===== src/rtl/sha_stream_ctrl.sv =====
`default_nettype none
// ============================================================================
// Module      : sha_stream_ctrl
// Description : Host-side initiator for one sha core. Packs a valid/ready
//               byte stream into the core's fixed-length message buffer,
//               pulses Enable, waits for Ready, captures the digest and
//               streams it back out most significant byte first.
// Revision    : 1.0 - initial release
// ============================================================================
module sha_stream_ctrl #(
    parameter int NL = 64,
    parameter int NK = 256
) (
    input  logic               clk,
    input  logic               rst,
    input  logic               in_valid,
    input  logic [7:0]         in_data,
    input  logic               in_last,
    output logic               in_ready,
    output logic [NL-1:0][7:0] sha_data,
    output logic               sha_enable,
    input  logic [NK-1:0]      sha_hash,
    input  logic               sha_ready,
    output logic               out_valid,
    output logic [7:0]         out_data,
    output logic               out_last,
    input  logic               out_ready,
    output logic               busy,
    output logic               frame_err
);

    localparam int c_NB    = NK / 8;
    localparam int c_CNT_W = (NL > 1) ? $clog2(NL) : 1;
    localparam int c_IDX_W = (c_NB > 1) ? $clog2(c_NB) : 1;

    localparam logic [c_CNT_W-1:0] c_CNT_LAST = c_CNT_W'(NL - 1);
    localparam logic [c_IDX_W-1:0] c_IDX_LAST = c_IDX_W'(c_NB - 1);

    localparam logic [2:0] c_LOAD  = 3'd0;
    localparam logic [2:0] c_DRAIN = 3'd1;
    localparam logic [2:0] c_START = 3'd2;
    localparam logic [2:0] c_WAIT  = 3'd3;
    localparam logic [2:0] c_SEND  = 3'd4;

    logic [2:0]            r_state;
    logic [2:0]            w_next_state;
    logic [c_CNT_W-1:0]    r_cnt;
    logic [c_IDX_W-1:0]    r_idx;
    logic [NL-1:0][7:0]    r_buf;
    logic [c_NB-1:0][7:0]  r_digest;
    logic                  r_out_valid;
    logic                  r_frame_err;
    logic                  w_in_fire;
    logic                  w_out_fire;
    logic                  w_err_set;

    // Input is only taken while collecting or discarding a frame.
    assign in_ready   = (r_state == c_LOAD) || (r_state == c_DRAIN);
    assign busy       = (r_state != c_LOAD);
    assign sha_enable = (r_state == c_START);
    assign sha_data   = r_buf;
    assign out_valid  = r_out_valid;
    assign frame_err  = r_frame_err;

    // Digest is held as bytes with the most significant byte at the top index.
    assign out_data   = r_digest[c_IDX_LAST - r_idx];
    assign out_last   = r_out_valid && (r_idx == c_IDX_LAST);

    assign w_in_fire  = in_valid && in_ready;
    assign w_out_fire = r_out_valid && out_ready;

    // State register.
    always_ff @(posedge clk) begin
        if (!rst) begin
            r_state <= c_LOAD;
        end else begin
            r_state <= w_next_state;
        end
    end

    // Next-state decode and malformed-frame detection.
    always_comb begin
        w_next_state = r_state;
        w_err_set    = 1'b0;
        case (r_state)
            c_LOAD: begin
                if (w_in_fire) begin
                    if (r_cnt == c_CNT_LAST) begin
                        w_next_state = in_last ? c_START : c_DRAIN;
                    end else if (in_last) begin
                        w_err_set = 1'b1;
                    end
                end
            end
            c_DRAIN: begin
                if (w_in_fire && in_last) begin
                    w_err_set    = 1'b1;
                    w_next_state = c_LOAD;
                end
            end
            c_START: w_next_state = c_WAIT;
            c_WAIT: begin
                if (sha_ready) begin
                    w_next_state = c_SEND;
                end
            end
            c_SEND: begin
                if (w_out_fire && (r_idx == c_IDX_LAST)) begin
                    w_next_state = c_LOAD;
                end
            end
            default: w_next_state = c_LOAD;
        endcase
    end

    // Datapath: message buffer, byte count, digest capture and digest index.
    always_ff @(posedge clk) begin
        if (!rst) begin
            r_cnt       <= '0;
            r_idx       <= '0;
            r_buf       <= '0;
            r_digest    <= '0;
            r_out_valid <= 1'b0;
            r_frame_err <= 1'b0;
        end else begin
            r_frame_err <= w_err_set;
            r_out_valid <= (w_next_state == c_SEND);

            if ((r_state == c_LOAD) && w_in_fire) begin
                r_buf[r_cnt] <= in_data;
                if (in_last || (r_cnt == c_CNT_LAST)) begin
                    r_cnt <= '0;
                end else begin
                    r_cnt <= r_cnt + c_CNT_W'(1);
                end
            end else if ((r_state == c_DRAIN) && w_in_fire && in_last) begin
                r_cnt <= '0;
            end

            if ((r_state == c_WAIT) && sha_ready) begin
                r_digest <= sha_hash;
                r_idx    <= '0;
            end else if ((r_state == c_SEND) && w_out_fire) begin
                r_idx <= (r_idx == c_IDX_LAST) ? '0 : r_idx + c_IDX_W'(1);
            end
        end
    end

endmodule
`default_nettype wire


===== config.mk =====
export PLATFORM = ihp-sg13g2
export DESIGN_NAME = sha_stream_ctrl
export DESIGN_NICKNAME = d
export VERILOG_FILES = /design/src/rtl/sha_stream_ctrl.sv
export SDC_FILE = /design/constraint.sdc
export NUM_CORES = 2
export LEC_CHECK = 0
export BUFFER_PORTS_ARGS = -buffer_cell sg13g2_buf_4
export CAP_MARGIN = 20
export CORE_UTILIZATION = 60
export CTS_CLUSTER_DIAMETER = 200
export DETAILED_ROUTE_END_ITERATION = 12
export HOLD_SLACK_MARGIN = 0.06
export PLACE_DENSITY = 0.9
export SYNTH_ARGS = -nofsm -noshare
export SYNTH_HDL_FRONTEND = slang
export SYNTH_SLANG_ARGS = --single-unit
export TNS_END_PERCENT = 30

===== constraint.sdc =====
create_clock -name clk -period 2.3 [get_ports clk]
set_input_delay 0.115 -clock clk [delete_from_list [all_inputs] [get_ports clk]]
set_output_delay 0.115 -clock clk [all_outputs]
set_load 0.02 [all_outputs]

# Yosys cells after proc, flatten, opt, wreduce, memory -nomap -nowiden
# Cells that the tools add are included.
[op_classes]
n_addsub = 3
order_cmp = 3
n_eq_ne = 7
n_mux = 21
bitwise_logic = 1
reduce_logical = 17
[ops]
columns = ["op", "n"]
rows = [
  ["$bwmux 512", 1],
  ["$demux 8 s6", 1],
  ["$bmux 8 s5", 1],
  ["$mux 6", 3],
  ["$mux 8", 2],
  ["$mux 3", 5],
  ["$pmux 3 s5", 1],
  ["$logic_and 1x1->1", 11],
  ["$lt 6x7->1 const B", 1],
  ["$add 6x1->6 const B", 1],
  ["$eq 3x2->1 const B", 2],
  ["$eq 3x3->1 const B", 2],
  ["$eq 6x6->1 const B", 1],
  ["$ge 6x1->1 const B", 1],
  ["$lt 5x6->1 const B", 1],
  ["$add 5x1->5 const B", 1],
  ["$eq 5x5->1 const B", 1],
  ["$mux 5", 1],
  ["$sub 5x5->5 const A", 1],
  ["$mux 1", 4],
  ["$eq 3x1->1 const B", 1],
  ["$logic_not 3->1", 1],
  ["$reduce_bool 3->1", 1],
  ["$logic_or 1x1->1", 2],
  ["other kinds (5)", 5],
]
[word_totals]
ff_bits = 784
in_bits = 270
out_inout_bits = 526
word_cells = 153

# Longest topological paths before layout
[depth]
word_depth = 7
ltp_mapped = 10
depth_no_buf = 5

# Least setup slack after synthesis
# No wires, ideal clock.
[synth_path]
path_type = "register to register"
from = "reg r_state[2]"
to = "reg r_buf (netlist bit sha_data[248])"
setup_ns = 0.126
arrival_ns = 1.086
t_required_ns = 2.174
path_slack_ns = 1.088
stages_incl_launch_ff = 11
path_buffers = 6
synth_period_minus_slack_ns = 1.212
path_cell_list = "dfrbpq_1 -> buf_8 -> nor2_2 -> buf_8 -> buf_16 -> nand4_1 -> buf_4 -> buf_16 -> buf_16 -> o21ai_1 -> a21oi_1"
[synth_between]
elab_chain_len = 4
elab_cells_between_ends = 5
cone_classes = "eq/ne (1); reduce/logical (4)"
[synth_lines]
columns = ["item", "line_no", "text"]
rows = [
  ["from (decl)", "45", "logic [2:0] r_state;"],
  ["from (signal assigned)", "75", "r_state <= c_LOAD;"],
  ["from (signal assigned)", "77", "r_state <= w_next_state;"],
  ["$eq 3x1->1 or $logic_not 3->1 (tied branches)", "58", "assign in_ready = (r_state == c_LOAD) || (r_state == c_DRAIN);"],
  ["$logic_or 1x1->1 *", "58", ""],
  ["net in_ready", "19", "output logic in_ready,"],
  ["$logic_and 1x1->1 *", "69", "assign w_in_fire = in_valid && in_ready;"],
  ["$logic_and 1x1->1 *", "129", "if ((r_state == c_LOAD) && w_in_fire) begin"],
  ["to (signal, indexed assignment)", "130", "r_buf[r_cnt] <= in_data;"],
  ["to (decl)", "49", "logic [NL-1:0][7:0] r_buf;"],
]
# The timed path passes the listed nets; every way through them passes the cells marked *.
# A chain may end at the register's enable or synchronous reset.

# Worst setup path in the final report
[layout_path]
from = "reg r_idx[2]"
to = "out out_data[3]"
[layout_between]
elab_chain_len = 3
[layout_lines]
columns = ["item", "line_no", "text"]
rows = [
  ["from (decl)", "48", "logic [c_IDX_W-1:0] r_idx;"],
  ["from (signal assigned)", "144", "r_idx <= (r_idx == c_IDX_LAST) ? '0 : r_idx + c_IDX_W'(1);"],
  ["$sub 5x5->5", "66", "assign out_data = r_digest[c_IDX_LAST - r_idx];"],
  ["$bmux 8 s5", "66", ""],
  ["$mux 8 (not written as such)", "66", ""],
  ["to (decl)", "25", "output logic [7:0] out_data,"],
]
# Every way passes these cells. The select of a mux whose other input is x is not followed.

==> impl_metrics.ini <==
[sta]
period_needed_ns = 2.16
rsz0062_at_grt = no
layout_worst_path_cycle_share = 0.941
final-max-slew-violation-count = 0
finalSetupViolCount = 0
fmax_mhz = 462
fin_tns_setup_ns = 0
worst_pin_slew_ns = 0.555
drv_fanout = 1
hold_ws_ns = 0.161
finalHoldViolations = 0
setup_ws_ns = 0.137
relSlewSlack = 0.779
fin_worst_skew_ns = 0.0260

[setup_path]
cp.required_ns = 2.18
arrival_ns = 2.05
cpLargestDelayFamily = buffers and inverters
critPathKind = reg2out
cp.depth = 6
cp-end-kind = output pin
critPathBufInv = 3
slowest_stage = buf_1
crit_top_cell = mux4_1
r2r_slack_ns = 0.22
timing.critical_path.cells = buf_2 > buf_1 > mux4_1 > mux4_1 > mux2_1 > buf_4
reg2reg_depth = 8
startpoint_type = flip-flop
cp_max_fo = 8
r2r_start = r_state[2]
r2r_end = sha_data[121]
max_stage_delay_ns = 0.32

[status]
status = finished with violations
violations = fanout limit

[global_route]
grt_max_degree = 17
grt_pass1_vias = 37729
grt_pass1_wl_um = 338000
busiest_layer = Metal2
metal3_usage = 0.276
grt-ovfl-total = 0
gr-usage-metal4 = 0.0709
use_metal2 = 0.549
grtUsageTotal = 0.217
antenna_found_initial = 3

[synth]
synth_area_per_cell_sq_um = 18.0
synthTopCellsByArea = dfrbpq_1 56%, a21oi_1 10%, nand2_1 8.1%, o21ai_1 6.8%, mux4_1 3.5%
yosys.area.top_type_share = 0.556
synth_area_sq_mm = 0.0690
yosys_warnings = 1
ys_types = 33
ys_ff_latch = 783
syn_inst = 3823
synth_top_area_cell = dfrbpq_1
ys_seq_area_frac = 0.556

[drt]
vias = 40714
vias_per_cell = 6.89
antenna_left = 0
drc = 0
wl_per_cell_um = 40.8
wl_um = 241000
dr.pass1.iters = 5
drt_iter0_drc = 4984

[die]
die_y_um = 374
fp.coreArea_sq_mm = 0.114
dieWidth_um = 374
die-area_sq_mm = 0.140
start_util = 0.606
ios = 796
taps = 0
num_rows = 89

[cells_and_area]
post_route_cells_drive_above_1_share = 0.173
nNetsFinal = 6162
area_delta_synth_final_pct = 37.0

[clock_tree]
cts_tree = built
cts_max_path_buffers = 3
cts_buffers = 115
clock-sinks = 783
path_clk_slew_ns = 0.03
ctsRootBufferMaster = buf_16
cts_setup_buffers = 0
clk_latency_ns = 0.37
postCtsResizedCells = 0
htreeDepth = 4

[worst_hold_path]
hold_path_startpoint = in_data[2]
min_to = sha_data[218]
min_path_cells = 4
hp-class = in2reg

[power_and_ir_drop]
p_switching_mw = 5.29
power_density_mw_per_mm2 = 344
p_leak_nw = 2150
power_frac_comb = 0.041
ir_drop_mv = 12.5
power_frac_seq = 0.569
power.share.switching = 0.163
intPower_mw = 27.2
clkPwrFrac = 0.390

[placement]
gp_congestion = 0.615
port_buffers = 795
dp_slack_ns = 0.427
hpwl_um = 150000

[flow_run]
cap_violations = 0
## per-stage QoR
stage	std cells	power [mW]	cell area, sq um	util
after floorplan	4605	19.0	74600	-
after global placement	5507	19.5	84200	0.740
after detailed placement	5507	19.5	84200	0.740
after CTS	5905	31.9	94400	0.830
after global routing	5908	32.8	94500	0.830
final	5908	32.5	94500	0.830
## power groups by stage
| stage | Clock [mW] | Combinational [mW] | Sequential, mW |
|---|---|---|---|
| after floorplan | 0 | 0.394 | 18.6 |
| after global placement | 0 | 0.861 | 18.6 |
| after detailed placement | 0 | 0.868 | 18.6 |
| after CTS | 12.3 | 1.18 | 18.5 |
| after global routing | 13.0 | 1.39 | 18.5 |
| final | 12.7 | 1.32 | 18.5 |
## repair_timing
item                                    CTS  global route
endpoints found under the setup margin    0             0
hold endpoints to repair                294             0
hold buffers                            268             0
## cells by family after synthesis
logic type                share of synthesized area
AOI/OAI and AO/OA                             0.171
and+or+nand+nor                               0.137
DFF                                           0.556
buffers and inverters                        0.0903
muxes                                        0.0430
xor gates and xnor gates                    0.00168
other                                      0.000105
## worst max path at each step
| stage | from | to | slack [ns] |
|---|---|---|---|
| 2_1_floorplan | r_state[2] | sha_data[248] | 1.09 |
| 3_3_place_gp | r_state[2] | sha_data[115] | 0.53 |
| 3_5_place_dp | r_state[2] | sha_data[118] | 0.43 |
| 4_1_cts | r_idx[2] | out_data[7] | 0.18 |
| 5_1_grt | r_idx[2] | out_data[3] | 0.03 |
| 6_report | r_idx[2] | out_data[3] | 0.14 |
## per-layer routing
metal   vias up  wire [um]
Metal4      186      40400
Metal1    17019          -
Metal5        -       2120
Metal3     4022      87600
Metal2    19487     111000
## cell usage after synthesis
library cell and n:
a21o_1 1, tiehi 1, nand2_1 774, nor2b_2 1, and2_1 13, nand3_1 4
buf_16 28, dfrbpq_1 783, nor3_1 12, and4_1 1, xor2_1 4, buf_2 82
or3_1 2, nor4_2 1, mux2_1 29, nor2_2 33, nor2_1 57, nor3_2 1
nand4_1 11, nand3b_1 2, a21oi_1 769, buf_4 123, a221oi_1 3, buf_1 147
and3_1 1, xnor2_1 4, nor2b_1 16, nand2b_1 267, o21ai_1 519, mux4_1 64
a22oi_1 7, buf_8 56, inv_1 7
## flip-flops by register name (all words and copies together), names as in the netlist
signal     cells
r_digest     256
r_state        3
frame_err      1
r_idx          5
r_cnt          6
sha_data     512
## worst reg2reg max path: cells and delay by family (launching register included)
family	cells	stage delay [ns]
and+or+nand+nor	4	0.97
buffers and inverters	3	0.60
AOI/OAI and AO/OA	1	0.13
DFF	1	0.23
## layout by cell type (no fill, tap or decap), types with 3 or more instances in the layout
master           n
buf_8            9
o21ai_1        519
buf_1          480
nor2b_1         16
dlygate4sd3_1  268
buf_16         129
mux2_1          29
a21oi_1        769
nand4_1         11
xnor2_1          4
nand2b_1       267
mux4_1          64
buf_2           48
a221oi_1         3
xor2_1           4
antennanp        3
buf_4          801
inv_1            8
nor2_2          33
and2_1          13
nor3_1          12
tiehi          783
nor2_1          57
dfrbpq_1       783
nand2_1        774
a22oi_1          7
nand3_1          4
## layout make-up
class,count,area (sq um)
multi-input combinational,2596,24400
inverter,7,38.1
clock inverter,1,5.44
tie,783,5680
sequential,783,38400
fill,3380,19400
timing repair buffer,1606,20100
antenna,3,16.3
clock buffer,129,5850
Power figures use the tool's default switching activity.
